**config.mk**
```make
export PLATFORM = ihp-sg13g2
export DESIGN_NAME = mem_wb_stage_flat
export DESIGN_NICKNAME = d
export VERILOG_FILES = /design/src/rtl/mem_wb_stage_if.sv /design/src/rtl/mem_wb_stage.sv /design/src/flat_wrapper.sv
export SDC_FILE = /design/constraint.sdc
export NUM_CORES = 1
export LEC_CHECK = 0
export BUFFER_PORTS_ARGS = -buffer_cell sg13g2_buf_4
export CORE_AREA = 24 24 140 143
export CTS_BUF_LIST = sg13g2_buf_8
export DETAILED_ROUTE_END_ITERATION = 16
export DIE_AREA = 0 0 164 167
export PLACE_DENSITY = 0.88
export RECOVER_POWER = 50
export SLEW_MARGIN = 15
export SYNTH_ARGS = -nofsm -noshare
export SYNTH_HDL_FRONTEND = slang
export SYNTH_SLANG_ARGS = --single-unit
export TNS_END_PERCENT = 5
```
**constraint.sdc**
```tcl
create_clock -name clk -period 1.9 [get_ports clk]
set_input_delay 0.095 -clock clk [delete_from_list [all_inputs] [get_ports clk]]
set_output_delay 0.095 -clock clk [all_outputs]
set_load 0.05 [all_outputs]
```
**src/rtl/mem_wb_stage_if.sv**
```systemverilog
// Bundle of the EX/MEM handoff, data-memory read port and writeback/forwarding bus.
// master is the MEM/WB stage's view; slave is the surrounding pipeline and memory.
// No logic in here; timing and backpressure belong to the stage itself.
interface mem_wb_stage_if #(
    parameter int DATA_W = 32,
    parameter int REG_W  = 5
);
    // EX/MEM -> stage
    logic              exmem_valid;
    logic              exmem_ready;
    logic [REG_W-1:0]  exmem_regd;
    logic              exmem_regwrite;
    logic              exmem_memtoreg;
    logic [DATA_W-1:0] exmem_alu_result;
    logic [1:0]        exmem_load_size;
    logic              exmem_load_unsigned;
    // stage <-> data memory
    logic              dmem_req;
    logic [DATA_W-1:0] dmem_addr;
    logic              dmem_ready;
    logic [DATA_W-1:0] dmem_rdata;
    // stage -> register file / forwarding
    logic [REG_W-1:0]  mem_wb_regd;
    logic [DATA_W-1:0] mem_wb_data;
    logic              mem_wb_regwrite;
    logic              mem_err;

    modport master (
        input  exmem_valid, exmem_regd, exmem_regwrite, exmem_memtoreg,
               exmem_alu_result, exmem_load_size, exmem_load_unsigned,
               dmem_ready, dmem_rdata,
        output exmem_ready, dmem_req, dmem_addr,
               mem_wb_regd, mem_wb_data, mem_wb_regwrite, mem_err
    );

    modport slave (
        output exmem_valid, exmem_regd, exmem_regwrite, exmem_memtoreg,
               exmem_alu_result, exmem_load_size, exmem_load_unsigned,
               dmem_ready, dmem_rdata,
        input  exmem_ready, dmem_req, dmem_addr,
               mem_wb_regd, mem_wb_data, mem_wb_regwrite, mem_err
    );
endinterface

```
**src/rtl/mem_wb_stage.sv**
```systemverilog
// MEM/WB stage: retires ALU results, runs a dmem read for loads, extends load data, drives writeback.
// Latency: ALU ops 1 edge after transfer; loads >= 2 edges (transfer, then the dmem_ready edge).
// Backpressure: exmem_ready only in IDLE; optional watchdog under `MEM_WB_TIMEOUT_EN`.
module mem_wb_stage #(
    parameter int DATA_W         = 32,
    parameter int REG_W          = 5,
    parameter int TIMEOUT_CYCLES = 255
) (
    input  logic          clk,
    input  logic          reset,
    input  logic          flush,
    mem_wb_stage_if.master bus
);

    typedef enum logic {IDLE, WAIT} state_t;

    state_t            state_q, state_d;
    logic [REG_W-1:0]  ld_regd_q, ld_regd_d;
    logic              ld_wr_q, ld_wr_d;        // load targets a real (non-$0) register
    logic [1:0]        ld_size_q, ld_size_d;
    logic              ld_uns_q, ld_uns_d;
    logic [DATA_W-1:0] ld_addr_q, ld_addr_d;    // low two bits double as the lane select
    logic [REG_W-1:0]  wb_regd_q, wb_regd_d;
    logic [DATA_W-1:0] wb_data_q, wb_data_d;
    logic              wb_wr_q, wb_wr_d;

`ifdef MEM_WB_TIMEOUT_EN
    localparam int CNT_W = ($clog2(TIMEOUT_CYCLES + 1) > 8) ? $clog2(TIMEOUT_CYCLES + 1) : 8;
    logic [CNT_W-1:0] cnt_q, cnt_d;
    logic             err_q, err_d;
`endif

    // Pick the addressed lane and sign/zero extend; size 2'b11 behaves as a word.
    function automatic logic [DATA_W-1:0] load_extend(input logic [DATA_W-1:0] rd,
                                                      input logic [1:0]        size,
                                                      input logic [1:0]        lane,
                                                      input logic              uns);
        logic [15:0]       h;
        logic [7:0]        b;
        logic [DATA_W-1:0] r;
        h = lane[1] ? rd[31:16] : rd[15:0];
        case (lane)
            2'd0:    b = rd[7:0];
            2'd1:    b = rd[15:8];
            2'd2:    b = rd[23:16];
            default: b = rd[31:24];
        endcase
        case (size)
            2'b01:   r = uns ? {{(DATA_W-16){1'b0}}, h} : {{(DATA_W-16){h[15]}}, h};
            2'b10:   r = uns ? {{(DATA_W-8){1'b0}}, b}  : {{(DATA_W-8){b[7]}}, b};
            default: r = rd;
        endcase
        return r;
    endfunction

    assign bus.exmem_ready     = (state_q == IDLE);
    assign bus.dmem_req        = (state_q == WAIT);
    assign bus.dmem_addr       = ld_addr_q;
    assign bus.mem_wb_regd     = wb_regd_q;
    assign bus.mem_wb_data     = wb_data_q;
    assign bus.mem_wb_regwrite = wb_wr_q;
`ifdef MEM_WB_TIMEOUT_EN
    assign bus.mem_err         = err_q;
`else
    assign bus.mem_err         = 1'b0;
`endif

    // Next state, load latches and writeback; writeback defaults to a bubble every cycle.
    always_comb begin
        state_d   = state_q;
        ld_regd_d = ld_regd_q;
        ld_wr_d   = ld_wr_q;
        ld_size_d = ld_size_q;
        ld_uns_d  = ld_uns_q;
        ld_addr_d = ld_addr_q;
        wb_regd_d = '0;
        wb_data_d = '0;
        wb_wr_d   = 1'b0;
`ifdef MEM_WB_TIMEOUT_EN
        cnt_d     = cnt_q;
        err_d     = err_q;
`endif
        case (state_q)
            IDLE: begin
                if (bus.exmem_valid && !flush) begin
                    if (bus.exmem_memtoreg) begin
                        ld_regd_d = bus.exmem_regd;
                        ld_wr_d   = bus.exmem_regwrite && (bus.exmem_regd != '0);
                        ld_size_d = bus.exmem_load_size;
                        ld_uns_d  = bus.exmem_load_unsigned;
                        ld_addr_d = bus.exmem_alu_result;
                        state_d   = WAIT;
`ifdef MEM_WB_TIMEOUT_EN
                        cnt_d     = '0;
`endif
                    end else if (bus.exmem_regwrite && (bus.exmem_regd != '0)) begin
                        wb_regd_d = bus.exmem_regd;
                        wb_data_d = bus.exmem_alu_result;
                        wb_wr_d   = 1'b1;
                    end
                end
            end
            WAIT: begin
                if (flush) begin
                    state_d = IDLE;
`ifdef MEM_WB_TIMEOUT_EN
                    cnt_d   = '0;
`endif
                end else if (bus.dmem_ready) begin
                    state_d = IDLE;
                    if (ld_wr_q) begin
                        wb_regd_d = ld_regd_q;
                        wb_data_d = load_extend(bus.dmem_rdata, ld_size_q, ld_addr_q[1:0], ld_uns_q);
                        wb_wr_d   = 1'b1;
                    end
                end else begin
`ifdef MEM_WB_TIMEOUT_EN
                    // Give up on the cycle the count would reach the limit.
                    if (cnt_q == CNT_W'(TIMEOUT_CYCLES - 1)) begin
                        err_d   = 1'b1;
                        state_d = IDLE;
                    end else begin
                        cnt_d = cnt_q + 1'b1;
                    end
`endif
                end
            end
            default: state_d = IDLE;
        endcase
    end

    // State and pipeline registers; reset wins over any in-flight load.
    always_ff @(posedge clk) begin
        if (reset) begin
            state_q   <= IDLE;
            ld_regd_q <= '0;
            ld_wr_q   <= 1'b0;
            ld_size_q <= '0;
            ld_uns_q  <= 1'b0;
            ld_addr_q <= '0;
            wb_regd_q <= '0;
            wb_data_q <= '0;
            wb_wr_q   <= 1'b0;
`ifdef MEM_WB_TIMEOUT_EN
            cnt_q     <= '0;
            err_q     <= 1'b0;
`endif
        end else begin
            state_q   <= state_d;
            ld_regd_q <= ld_regd_d;
            ld_wr_q   <= ld_wr_d;
            ld_size_q <= ld_size_d;
            ld_uns_q  <= ld_uns_d;
            ld_addr_q <= ld_addr_d;
            wb_regd_q <= wb_regd_d;
            wb_data_q <= wb_data_d;
            wb_wr_q   <= wb_wr_d;
`ifdef MEM_WB_TIMEOUT_EN
            cnt_q     <= cnt_d;
            err_q     <= err_d;
`endif
        end
    end

endmodule

```
**src/flat_wrapper.sv**
```systemverilog
// flat-port wrapper written by rule: the top's interface ports become plain ports
module mem_wb_stage_flat 
#(
    parameter int DATA_W         = 32,
    parameter int REG_W          = 5,
    parameter int TIMEOUT_CYCLES = 255
)
  (clk, reset, flush, bus_exmem_valid, bus_exmem_regd, bus_exmem_regwrite, bus_exmem_memtoreg, bus_exmem_alu_result, bus_exmem_load_size, bus_exmem_load_unsigned, bus_dmem_ready, bus_dmem_rdata, bus_exmem_ready, bus_dmem_req, bus_dmem_addr, bus_mem_wb_regd, bus_mem_wb_data, bus_mem_wb_regwrite, bus_mem_err);
  mem_wb_stage_if #(.DATA_W(DATA_W), .REG_W(REG_W)) bus_i ();
  input  logic clk;
  input  logic reset;
  input  logic flush;
  input wire logic [$bits(bus_i.exmem_valid)-1:0] bus_exmem_valid;
  input wire logic [$bits(bus_i.exmem_regd)-1:0] bus_exmem_regd;
  input wire logic [$bits(bus_i.exmem_regwrite)-1:0] bus_exmem_regwrite;
  input wire logic [$bits(bus_i.exmem_memtoreg)-1:0] bus_exmem_memtoreg;
  input wire logic [$bits(bus_i.exmem_alu_result)-1:0] bus_exmem_alu_result;
  input wire logic [$bits(bus_i.exmem_load_size)-1:0] bus_exmem_load_size;
  input wire logic [$bits(bus_i.exmem_load_unsigned)-1:0] bus_exmem_load_unsigned;
  input wire logic [$bits(bus_i.dmem_ready)-1:0] bus_dmem_ready;
  input wire logic [$bits(bus_i.dmem_rdata)-1:0] bus_dmem_rdata;
  output wire logic [$bits(bus_i.exmem_ready)-1:0] bus_exmem_ready;
  output wire logic [$bits(bus_i.dmem_req)-1:0] bus_dmem_req;
  output wire logic [$bits(bus_i.dmem_addr)-1:0] bus_dmem_addr;
  output wire logic [$bits(bus_i.mem_wb_regd)-1:0] bus_mem_wb_regd;
  output wire logic [$bits(bus_i.mem_wb_data)-1:0] bus_mem_wb_data;
  output wire logic [$bits(bus_i.mem_wb_regwrite)-1:0] bus_mem_wb_regwrite;
  output wire logic [$bits(bus_i.mem_err)-1:0] bus_mem_err;
  assign bus_i.exmem_valid = bus_exmem_valid;
  assign bus_i.exmem_regd = bus_exmem_regd;
  assign bus_i.exmem_regwrite = bus_exmem_regwrite;
  assign bus_i.exmem_memtoreg = bus_exmem_memtoreg;
  assign bus_i.exmem_alu_result = bus_exmem_alu_result;
  assign bus_i.exmem_load_size = bus_exmem_load_size;
  assign bus_i.exmem_load_unsigned = bus_exmem_load_unsigned;
  assign bus_i.dmem_ready = bus_dmem_ready;
  assign bus_i.dmem_rdata = bus_dmem_rdata;
  assign bus_exmem_ready = bus_i.exmem_ready;
  assign bus_dmem_req = bus_i.dmem_req;
  assign bus_dmem_addr = bus_i.dmem_addr;
  assign bus_mem_wb_regd = bus_i.mem_wb_regd;
  assign bus_mem_wb_data = bus_i.mem_wb_data;
  assign bus_mem_wb_regwrite = bus_i.mem_wb_regwrite;
  assign bus_mem_err = bus_i.mem_err;
  mem_wb_stage #(.DATA_W(DATA_W), .REG_W(REG_W), .TIMEOUT_CYCLES(TIMEOUT_CYCLES)) u_core (.clk(clk), .reset(reset), .flush(flush), .bus(bus_i));
endmodule
```
Yosys cells after proc, flatten, opt, wreduce, memory -nomap -nowiden
Index checks and enable logic that the tools add are counted.
{ "totals": {"inputBits": 79, "register_bits": 80, "output_inout_bits": 73, "wordCells": 51} }
{ "classes": {"eq_ne": 4, "n_reduce_logical": 6, "mux": 31, "bitwise": 1} }
{ "op_table": {"columns": ["op", "n"], "rows": [
  ["32-bit two-way mux", 8],
  ["32-bit one-hot mux with 2 select lines", 2],
  ["5-bit two-way mux", 6],
  ["8-bit one-hot mux with 3 select lines", 1],
  ["16-bit two-way mux", 1],
  ["1-bit two-way mux", 10],
  ["5-bit one-hot mux with 2 select lines", 1],
  ["5-bit nonzero test", 1],
  ["2-bit by 1-bit == test with 1-bit output (second input constant)", 2],
  ["2-bit == test (second input constant)", 2],
  ["1-bit one-hot mux with 2 select lines", 2],
  ["3-bit AND reduction", 1],
  ["1-bit logical AND", 2],
  ["2-bit logical NOT", 1],
  ["1-bit logical NOT", 1],
  ["1-bit inverter", 1]
]} }

Depth between registers and ports, before layout
Gate-level depths: netlist (run 1).
{ "depth": {"word_depth": 8, "depth_mapped": 7} }

Least setup slack after synthesis (run 1)
No wires, ideal clock.
{ "synth_timing": {"kind": "reg2reg", "startpoint": "register u_core.ld_addr_q[1] (netlist: u_core.bus.dmem_addr[1])", "endpoint": "register u_core.wb_data_q[6] (netlist: u_core.bus.mem_wb_data[6])", "period_less_slack_ns": 1.148, "required_time_ns": 1.774, "setup_time_ns": 0.126, "setup_slack_ns": 0.752, "stages_incl_launch_ff": 7, "arrival_time_ns": 1.022, "path_buffers": 3, "cell_sequence": "dfrbpq_1 > buf_2 > buf_2 > buf_2 > a221oi_1 > o21ai_1 > nand3_1"} }
{ "synth_between": {"elab_chain_cells": 8, "elab_cells_between_ends": 12} }
{ "synth_rtl": {"columns": ["element", "line_no", "rtl"], "rows": [
  ["start, declared", "mem_wb_stage.sv:22", "logic [DATA_W-1:0] ld_addr_q, ld_addr_d;"],
  ["start signal, assigned", "mem_wb_stage.sv:154", "ld_addr_q <= ld_addr_d;"],
  ["2-bit == test (tied with other cells)", "mem_wb_stage.sv:42", "case (lane)"],
  ["8-bit one-hot mux with 3 select lines", "mem_wb_stage.sv:42", null],
  ["32-bit two-way mux", "mem_wb_stage.sv:50", "2'b10: r = uns ? {{(DATA_W-8){1'b0}}, b} : {{(DATA_W-8){b[7]}}, b};"],
  ["32-bit one-hot mux with 2 select lines *", "mem_wb_stage.sv:48", "case (size)"],
  ["32-bit two-way mux *", "mem_wb_stage.sv:111", "if (ld_wr_q) begin"],
  ["32-bit two-way mux *", "mem_wb_stage.sv:109", "end else if (bus.dmem_ready) begin"],
  ["32-bit two-way mux *", "mem_wb_stage.sv:104", "if (flush) begin"],
  ["32-bit one-hot mux with 2 select lines *", "mem_wb_stage.sv:83", "case (state_q)"],
  ["end signal, assigned", "mem_wb_stage.sv:156", "wb_data_q <= wb_data_d;"],
  ["end, declared", "mem_wb_stage.sv:24", "logic [DATA_W-1:0] wb_data_q, wb_data_d;"]
]} }
Every way passes the cells marked *; elsewhere a longest branch is shown, timed or not.
A chain may end at the register's enable or synchronous reset.

Worst setup path in the final report (run 1)
{ "layout_timing": {"startpoint": "register u_core.ld_size_q[0]", "endpoint": "register u_core.wb_data_q[22] (netlist: u_core.bus.mem_wb_data[22])"} }
{ "layout_between": {"elab_chain_cells": 6, "elab_cells_between_ends": 7} }
{ "layout_rtl": {"columns": ["element", "line_no", "rtl"], "rows": [
  ["start, declared", "mem_wb_stage.sv:20", "logic [1:0] ld_size_q, ld_size_d;"],
  ["start signal, assigned", "mem_wb_stage.sv:152", "ld_size_q <= ld_size_d;"],
  ["2-bit == test or 2-bit by 1-bit == test with 1-bit output (tied branches)", "mem_wb_stage.sv:48", null],
  ["32-bit one-hot mux with 2 select lines *", "mem_wb_stage.sv:48", null],
  ["32-bit two-way mux *", "mem_wb_stage.sv:111", null],
  ["32-bit two-way mux *", "mem_wb_stage.sv:109", null],
  ["32-bit two-way mux *", "mem_wb_stage.sv:104", null],
  ["32-bit one-hot mux with 2 select lines *", "mem_wb_stage.sv:83", null]
]} }
Marks and branches as above.

==> results of run 1 <==
[where the power goes]
group	total [mW]	switching, mW	internal, mW
combinational	0.322	0.193	0.129
sequential	2.34	0.0124	2.32
clock	1.07	0.418	0.650
total	3.73	0.623	3.10
[cells by family after synthesis]
| family | synth area share [%] |
|---|---|
| xor gates and xnor gates | 0.195 |
| and+or+nand+nor | 27.3 |
| buffers and inverters | 6.59 |
| muxes | 0.732 |
| DFF | 52.7 |
| AOI/OAI and AO/OA | 12.3 |
| other | 0.195 |
[cell usage in the layout, fill, tap and decap left out, drive strengths merged, types with 5 or more instances in the layout]
cell type and count:
and4 8, a21oi 53, a22oi 9, nand2 122, or2 5, o21ai 24
inv 18, buf 215, dfrbpq 80, and2 9, a221oi 8, nand2b 13
tiehi 80, nand3 63
[synthesized netlist by cell type (all sizes together), types with 5 or more instances]
cell type | n | area, um^2
a21oi | 53 | 481
a221oi | 8 | 116
a22oi | 9 | 97.6
and2 | 9 | 81.6
and4 | 8 | 116
buf | 41 | 392
dfrbpq | 80 | 3920
inv | 18 | 98.0
nand2 | 122 | 896
nand2b | 13 | 123
nand3 | 63 | 572
o21ai | 24 | 218
or2 | 5 | 45.4
[routing by layer]
metal   up-vias  GRT usage [%]  routed length (um)
Metal5        -              0                   0
Metal4        0          0.854                1290
Metal3      168           15.2                8830
Metal2     1836           25.5               10300
Metal1     2104              -                   -
[area by class of cell]
| cell class | count | area (um^2) | area share, % |
|---|---|---|---|
| timing repair buffer | 198 | 2010 | 20.0 |
| tie | 81 | 588 | 5.86 |
| multi-input combinational | 335 | 3010 | 30.0 |
| inverter | 18 | 98.0 | 0.977 |
| clock buffer | 17 | 401 | 4.00 |
| sequential | 80 | 3920 | 39.1 |
[registers in the layout, summed over array words and instances, names as in the netlist]
name and cells:
u_core.bus.dmem_req 1, u_core.ld_wr_q 1, u_core.ld_size_q 2, u_core.bus.mem_wb_data 32, u_core.bus.mem_wb_regd 5, u_core.bus.dmem_addr 32
u_core.ld_regd_q 5, u_core.bus.mem_wb_regwrite 1, u_core.ld_uns_q 1
[worst min-delay path: stages]
cell	delay [ps]
buf_4	60
nand2_1	30
a21oi_1	50
[worst paths after layout]
kind | slack (ps) | endpoint | from
worst min-delay path | 40 | u_core.bus.dmem_addr[22] | bus_exmem_alu_result[22]
worst max register to register | 550 | u_core.bus.mem_wb_data[22] | u_core.ld_size_q[0]
worst min register to register | 300 | u_core.bus.dmem_addr[8] | u_core.bus.dmem_addr[8]
worst max-delay path | 550 | u_core.bus.mem_wb_data[22] | u_core.ld_size_q[0]
[per-stage QoR]
stage	power, mW	cells	setup WS [ps]	hold slack, ps
finish	3.73	729	549	43.3
global placement	2.69	712	611	270
CTS	3.75	729	561	30.3
global route	3.84	729	428	26.0
detailed placement	2.69	712	570	273
floorplan	2.52	555	752	194
==> summary.txt, run 1 <==
Antenna violations before repair: 0
Chip height: 167 um
Slowest CP cell: nand3b_1
Post-synth top flop: dfrbpq_1
Sequential share of the synthesized area: 52.7%
Pin count of the biggest net entering global routing: 17
Failing checks: max-fanout violations
Worst stage delay on the critical path: 310 ps
DR vias/cell: 5.64
GRT Util Overall: 10.1%
Count of final max-slew check failures: 0
First-pass GRT wire length: 30,600 um
DRT iter0 DRCs: 377
Max-fanout violation count: 1
Unique masters post-synth: 29
Pre-Repair DR Iteration Count: 4
Clock-pin slew on the worst setup and hold paths: 30 ps
Post-Route Utilization: 76.4%
Initial Utilization: 56.7%
Pwr dens: 372 mW/mm^2
Clock latency on the worst-skew pair: 230 ps
Final Setup Violations: 0
GR Overflow Total: 0
Worst reg2reg path depth: 6
LEAKAGE: 252 nW
Worst relative slew slack: 83.3%
CTS H-tree depth: 4
Worst Tran Pin Value: 418 ps
Num rows: 30
CTS max path bufs: 2
Crit path depth: 6
Resized cells post-CTS: 0
Die Wd: 164 um
Hold Path Depth: 3
Syn Inst Count: 476
DRC Markers: 0
Peak VDD IR: 7.55 mV
Avg Cell Area, Syn: 15.6 um^2
CORE AREA: 0.0131 mm^2
DPL Wire Length: 17,400 um
# port buffers: 150
Crit path max-delay family: simple AND/OR/NAND/NOR gates
Post-CTS Setup Repair Bufs: 0
Worst setup EP type: flip-flop
HP Class: input port to flip-flop
Min Clock Period, post-route: 1350 ps
ANT nets after route: 0
Clock sink count: 80
Final Hold Fails: 0
Fin nets: 810
Die ar.: 0.0274 mm^2
Post-Syn Area: 0.00744 mm^2
Max-cap violations: 0
I/O pins: 152
Flops & latches, synth: 80
Tcrit/Tclk final: 71.1%
Dpl cell area: 0.0101 mm^2
Run status: complete, but fails checks
CTS Buf Count: 17
Fraction of layout instances using a drive strength above 1: 14.3%
Clock root buffer: buf_8
Unrepaired setup endpoints after global routing: false
Most used cell along the critical path: buf_1
CP arrival: 1450 ps
Fmax: 740 MHz
Tap cell count: 0
Yosys warns: 1
Post-route cell area: 0.0100 mm^2
Clock Skew: 4.72 ps
RD Place Congestion: 0.563
TritonCTS clock tree: done
Total negative slack: 0 ps
Diodes inserted: 0
WL/cell: 28.0 um
Via count: 4,108
Worst path cell trace: buf_1, nand3b_1, a22oi_1, o21ai_1, buf_1, nand3_1
Fillers: 604
Req. time, crit path: 2000 ps
Vias in the first global route: 4,166
Layout area overhead: 34.8%
Post-Route WL: 20,400 um
Type of origin of the critical path: flip-flop
Setup Crit Path Kind: flip-flop to flip-flop
WP buf/inv: 2
Cts hold-fix bufs: 0
Critical Path Fanout Max: 8
Note: power is estimated with default switching activity, not from simulation.
==> run 2: changes to the inputs <==
Settings changed: ABC_AREA from default to 1, CORE_AREA 24 24 140 143 to 24 24 143 146, DIE_AREA 0 0 164 167 to 0 0 167 170, PLACE_DENSITY 0.88 to 0.83.
Clock period 1.9 ns to 1.35 ns, I/O delays scaled along.
==> run 2 against run 1 <==
The run still ends with max-fanout violations unresolved; routed wire length fell by 2.3%; critical path depth grew 3; highest routed layer is now Metal5; hold slack got worse by 30 ps; via count fell by 1.9%; clock skew rose by 3.4 ps; cell count rose by 3.4%; global-route usage fell by 0.58 points; sequential power up 42%; count of clock-buffer cells in the layout stayed put; combinational power grew 80%; critical endpoint is now u_core.bus.mem_wb_data[11]; critical path type unchanged; total power grew 46%; non-clock buffer count increased by 11.
==> summary.txt, run 2 <==
Run status: complete, but fails checks
Failing checks: max-fanout violations
HP Class: input port to flip-flop
Clock latency on the worst-skew pair: 230 ps (about the same)
Post-synth top flop: dfrbpq_1
TritonCTS clock tree: done
CORE AREA: 0.0139 mm^2 (+5.9%)
Total negative slack: 0 ps (unchanged)
Sequential share of the synthesized area: 53.4% (+0.68 points)
Unique masters post-synth: 27 (-6.9%)
DRT iter0 DRCs: 239 (-37%)
Worst relative slew slack: 85.0% (+1.7 points)
Most frequent cells in the layout: buf_1, nand2_1, tiehi
Clock sink count: 80 (unchanged)
Flops & latches, synth: 80 (unchanged)
Max-cap violations: 0 (unchanged)
CP arrival: 1330 ps (-120 ps)
WL/cell: 26.4 um (-5.6%)
Worst Tran Pin Value: 375 ps (-42.8 ps)
Pre-Repair DR Iteration Count: 4 (unchanged)
Req. time, crit path: 1450 ps (-550 ps)
Type of origin of the critical path: flip-flop
Peak VDD IR: 21.7 mV (+190%)
Post-route cell area: 0.0102 mm^2 (+1.6%)
Syn Inst Count: 480 (+0.84%)
Max-fanout violation count: 1 (unchanged)
Yosys top cell area share: 53.4% (+0.68 points)
Diodes inserted: 0 (unchanged)
Tcrit/Tclk final: 91.2% (+20 points)
Num rows: 31 (+3.3%)
Count of final max-slew check failures: 0 (unchanged)
Most common cell in the netlist: nand2_1
Pwr dens: 533 mW/mm^2 (+43%)
Fmax: 812 MHz (+9.7%)
Yosys top cell by area: dfrbpq_1
Fraction of layout instances using a drive strength above 1: 18.0% (+3.8 points)
GRT Util Overall: 9.52% (-0.58 points)
Worst setup EP type: flip-flop
Pin count of the biggest net entering global routing: 17 (unchanged)
Post-synth top cells: nand2_1, dfrbpq_1, a21oi_1
Unrepaired setup endpoints after global routing: false
Top post-synthesis cells by area: dfrbpq_1, nand2_1, a21oi_1
Layout area overhead: 38.8%
First-pass GRT wire length: 29,800 um (-2.6%)
Yosys warns: 1 (unchanged)
CTS Buf Count: 17 (unchanged)
Initial Utilization: 52.8% (-3.8 points)
DPL Wire Length: 16,700 um (-4.4%)
Dpl cell area: 0.0102 mm^2 (+0.32%)
Via count: 4,032 (-1.9%)
GR Overflow Total: 0 (unchanged)
Post-Syn Area: 0.00734 mm^2 (-1.3%)
Final Hold Fails: 0 (unchanged)
Setup Crit Path Kind: flip-flop to flip-flop
Min Clock Period, post-route: 1230 ps (-120 ps)
Antenna violations before repair: 0 (unchanged)
LEAKAGE: 296 nW (+17%)
DRC Markers: 0 (unchanged)
Avg Cell Area, Syn: 15.3 um^2 (-2.1%)
Chip height: 170 um (+1.8%)
ANT nets after route: 0 (unchanged)
# port buffers: 150 (unchanged)
Fin nets: 835 (+3.1%)
Post-Route WL: 19,900 um (-2.3%)
Tap cell count: 0 (unchanged)
DR vias/cell: 5.35 (-5.1%)
Clock root buffer: buf_8
Die ar.: 0.0284 mm^2 (+3.7%)
Die Wd: 167 um (+1.8%)
Post-Route Utilization: 73.3% (-3.1 points)
CTS max path bufs: 2 (unchanged)
Clock-pin slew on the worst setup and hold paths: 30 ps (about the same)
Clock Skew: 8.17 ps (+3.45 ps)
Most common cell after layout, fill and taps aside: buf_1
CTS H-tree depth: 4 (unchanged)
Critical Path Fanout Max: 7 (-1)
I/O pins: 152 (unchanged)
RD Place Congestion: 0.580 (+3.1%)
Vias in the first global route: 4,094 (-1.7%)
Final Setup Violations: 0 (unchanged)
==> run 2: changes by cell type after synthesis, moves of 11 or more <==
| cell | change |
|---|---|
| nand2b_1 | -12 |
| nand2_1 | -11 |
| a21oi_1 | +18 |
| inv_1 | +32 |
| o21ai_1 | +23 |
| nand3_1 | -37 |
==> run 2: power breakdown <==
part / internal (mW) / switching, mW
Sequential: 3.30 / 0.0267
Combinational: 0.231 / 0.347
Clock: 0.915 / 0.607
==> run 2: timing repair <==
action / in CTS / in global routing
resized for setup: 0 / 5
hold endpoints to repair: 3 / 4
endpoints found under the setup margin: 0 / 23
setup buffers: 0 / 1
hold buffers: 3 / 4
==> run 2: critical path, stage by stage (launching register included) <==
cell	delay, ps
dfrbpq_1	190
inv_4	40
nor2_1	190
buf_1	140
buf_1	130
nor2_2	100
a22oi_1	110
nand2_2	70
nand2_1	60
a21oi_1	70
==> run 2: stage by stage <==
stage	total power [mW]	setup slack (ps)	std cells	hold slack (ps)
global placement	3.94	121	729	235
detailed placement	3.95	53.7	729	241
global route	5.59	4.62	754	2.19
CTS	5.48	33.9	749	1.26
floorplan	3.66	50.3	559	166
finish	5.43	118	754	13.6
==> run 2: path summary, 6_finish.rpt <==
kind	start	to	slack, ps	depth (start not counted)
setup / recovery	u_core.ld_size_q[1]	u_core.bus.mem_wb_data[11]	120	9
hold / removal	bus_exmem_alu_result[11]	u_core.bus.dmem_addr[11]	10	3
setup reg to reg	u_core.ld_size_q[1]	u_core.bus.mem_wb_data[11]	120	9
hold reg to reg	u_core.ld_size_q[1]	u_core.ld_size_q[1]	300	2
==> run 2: area by class of cell <==
type / instances / area [um^2]
Clock buffer: 17 / 401
Fill cell: 662 / 3710
Inverter: 54 / 308
Multi-Input combinational cell: 313 / 2750
Sequential cell: 80 / 3920
Tie cell: 81 / 588
Timing Repair Buffer: 209 / 2220
==> run 2: kinds of logic after synthesis <==
logic type             Yosys count  share of synthesized area, %
DFF                             80                          53.4
muxes                            1                         0.247
and+or+nand+nor                171                          18.8
buffers and inverters           85                          8.95
other                            2                         0.198
AOI/OAI and AO/OA              141                          18.4
==> run 2: metal layers <==
metal	vias to the layer above	global-route usage, %	wire length, um
Metal1	2104	-	-
Metal2	1785	25.4	10800
Metal3	141	13.8	8170
Metal4	2	0.351	981
Metal5	-	0	14
==> run 3: changes to the inputs <==
Settings changed: RECOVER_POWER 50 to default.
==> run 3 against run 2 <==
The run still ends with max-fanout violations unresolved; hold slack gained 3.3 ps; clock power is essentially flat; non-clock buffer count is the same; combinational power grew 6.6%; cell area grew 5.1%; cell count is the same; die area is the same; largest power group unchanged.
==> summary.txt, run 3 (synthesis gave the netlist of run 2 again) <==
Chip height: 170 um (unchanged)
GRT Util Overall: 9.52% (unchanged)
Pre-Repair DR Iteration Count: 4 (unchanged)
Final WS setup: 121 ps (+2.29 ps)
Failing checks: max-fanout violations
Crit path to: u_core.bus.mem_wb_data[21]
Metal4 global-route usage: 0.351% (unchanged)
Crit path launch: u_core.bus.dmem_addr[1]
Clock latency on the worst-skew pair: 230 ps (about the same)
Gr busiest metal: Metal2
Most frequent cells in the layout: buf_4, nand2_1, tiehi
Metal3 Use GR: 13.8% (unchanged)
DRT iter0 DRCs: 302 (+26%)
Max-fanout violation count: 1 (unchanged)
Count of final max-slew check failures: 0 (unchanged)
CTS H-tree depth: 4 (unchanged)
Fillers: 604 (-8.8%)
CTS max path bufs: 2 (unchanged)
Pin count of the biggest net entering global routing: 17 (unchanged)
Die ar.: 0.0284 mm^2 (unchanged)
GR Overflow Total: 0 (unchanged)
Worst relative slew slack: 84.5% (-0.52 points)
Fraction of layout instances using a drive strength above 1: 27.7% (+9.7 points)
Clock Skew: 7.27 ps (-0.905 ps)
Num rows: 31 (unchanged)
Final Setup Violations: 0 (unchanged)
Die Wd: 167 um (unchanged)
CP arrival: 1330 ps (about the same)
Type of origin of the critical path: flip-flop
Antenna violations before repair: 0 (unchanged)
Most common cell after layout, fill and taps aside: buf_4
Vias in the first global route: 4,094 (unchanged)
Peak VDD IR: 21.2 mV (-2.5%)
CORE AREA: 0.0139 mm^2 (unchanged)
Tap cell count: 0 (unchanged)
ANT nets after route: 0 (unchanged)
Tcrit/Tclk final: 91.1% (-0.17 points)
Setup Crit Path Kind: flip-flop to flip-flop
Via count: 3,967 (-1.6%)
Clock sink count: 80 (unchanged)
DPL Wire Length: 16,700 um (unchanged)
Max-cap violations: 0 (unchanged)
Total negative slack: 0 ps (unchanged)
Fmax: 814 MHz (+0.19%)
Layout area overhead: 45.9%
Reg2reg end: u_core.bus.mem_wb_data[21]
Pwr dens: 510 mW/mm^2 (-4.3%)
Worst R2R Start: u_core.bus.dmem_addr[1]
Worst reg2reg path depth: 11 (+2)
DR vias/cell: 5.26 (-1.6%)
First-pass GRT wire length: 29,800 um (unchanged)
Diodes inserted: 0 (unchanged)
Reg2reg setup slack: 120 ps (about the same)
WL/cell: 26.4 um (about the same)
Final Hold Fails: 0 (unchanged)
Metal2 GRT Util: 25.4% (unchanged)
Req. time, crit path: 1450 ps (about the same)
Min Clock Period, post-route: 1230 ps (-2.29 ps)
Critical Path Fanout Max: 8 (+1)
LEAKAGE: 284 nW (-4.1%)
RD Place Congestion: 0.580 (unchanged)
DRC Markers: 0 (unchanged)
Fin nets: 835 (unchanged)
Worst Tran Pin Value: 388 ps (+13.1 ps)
Post-Route WL: 19,900 um (about the same)
Dpl ws: 53.7 ps (unchanged)
Clock-pin slew on the worst setup and hold paths: 30 ps (about the same)
# port buffers: 150 (unchanged)
HP Class: input port to flip-flop
Clock root buffer: buf_8
CTS Buf Count: 17 (unchanged)
TritonCTS clock tree: done
Initial Utilization: 52.8% (unchanged)
Run status: complete, but fails checks
Worst setup EP type: flip-flop
Unrepaired setup endpoints after global routing: false
I/O pins: 152 (unchanged)
[run 3: cell count changes in the layout (fill, tap and decap cells not counted)]
cell	before	now
buf_1	112	39
buf_2	8	9
buf_4	79	151
[run 3: through the flow]
stage | cell area, um^2 | total power [mW] | std cells | utilization, % | hold WS [ps]
final | 10700 | 5.46 | 754 | 77.1 | 16.8
after detailed placement | 10200 | 3.95 | 729 | 73.3 | 241
after floorplan | 7910 | 3.66 | 559 | - | 166
after CTS | 10600 | 5.48 | 749 | 76.5 | 1.26
after global placement | 10200 | 3.94 | 729 | 73.3 | 235
after global routing | 10700 | 5.64 | 754 | 77.1 | 2.19
[run 3: power by group]
part           switching [mW]  internal (mW)
Clock                   0.600          0.915
Sequential             0.0297           3.30
Combinational           0.347          0.269
Total                   0.977           4.48
[run 3: area by class of cell]
type / count / area [um^2] / area share [%]
sequential: 80 / 3920 / 36.6
multi-input combinational: 313 / 2750 / 25.7
timing repair buffer: 209 / 2740 / 25.6
tie: 81 / 588 / 5.49
clock buffer: 17 / 401 / 3.74
inverter: 54 / 308 / 2.88
[run 3: layer usage]
| layer | wire [um] | part of all wire, % |
|---|---|---|
| Metal2 | 10800 | 54 |
| Metal5 | 22 | 0.11 |
| Metal3 | 8140 | 41 |
| Metal4 | 1010 | 5.0 |
[run 3: worst min-delay path by stage]
stage               depth (start not counted)                       end                      from  slack [ps]
global placement                            3       u_core.ld_size_q[0]    bus_exmem_load_size[0]         240
floorplan                                   2  u_core.bus.dmem_addr[26]  bus_exmem_alu_result[26]         170
finish                                      3  u_core.bus.dmem_addr[11]  bus_exmem_alu_result[11]          20
detailed placement                          3       u_core.ld_size_q[0]    bus_exmem_load_size[0]         240
CTS                                         3  u_core.bus.dmem_addr[11]  bus_exmem_alu_result[11]           1
global route                                3       u_core.ld_regd_q[2]         bus_exmem_regd[2]           2
[run 3: repair_timing]
action	in CTS	in global routing
setup buffers	0	1
resized for setup	0	5
endpoints found under the setup margin	0	23
hold endpoints to repair	3	4
hold buffers	3	4
[run 3: critical path: stages (launching register included)]
cell and delay, ps:
dfrbpq_2 240, inv_4 60, nand2_2 100, nand2_1 60, nand2_1 60, nand2_2 40
nand3_1 120, buf_8 120, buf_2 110, nand3_1 50, nand2_1 70, a21oi_1 70
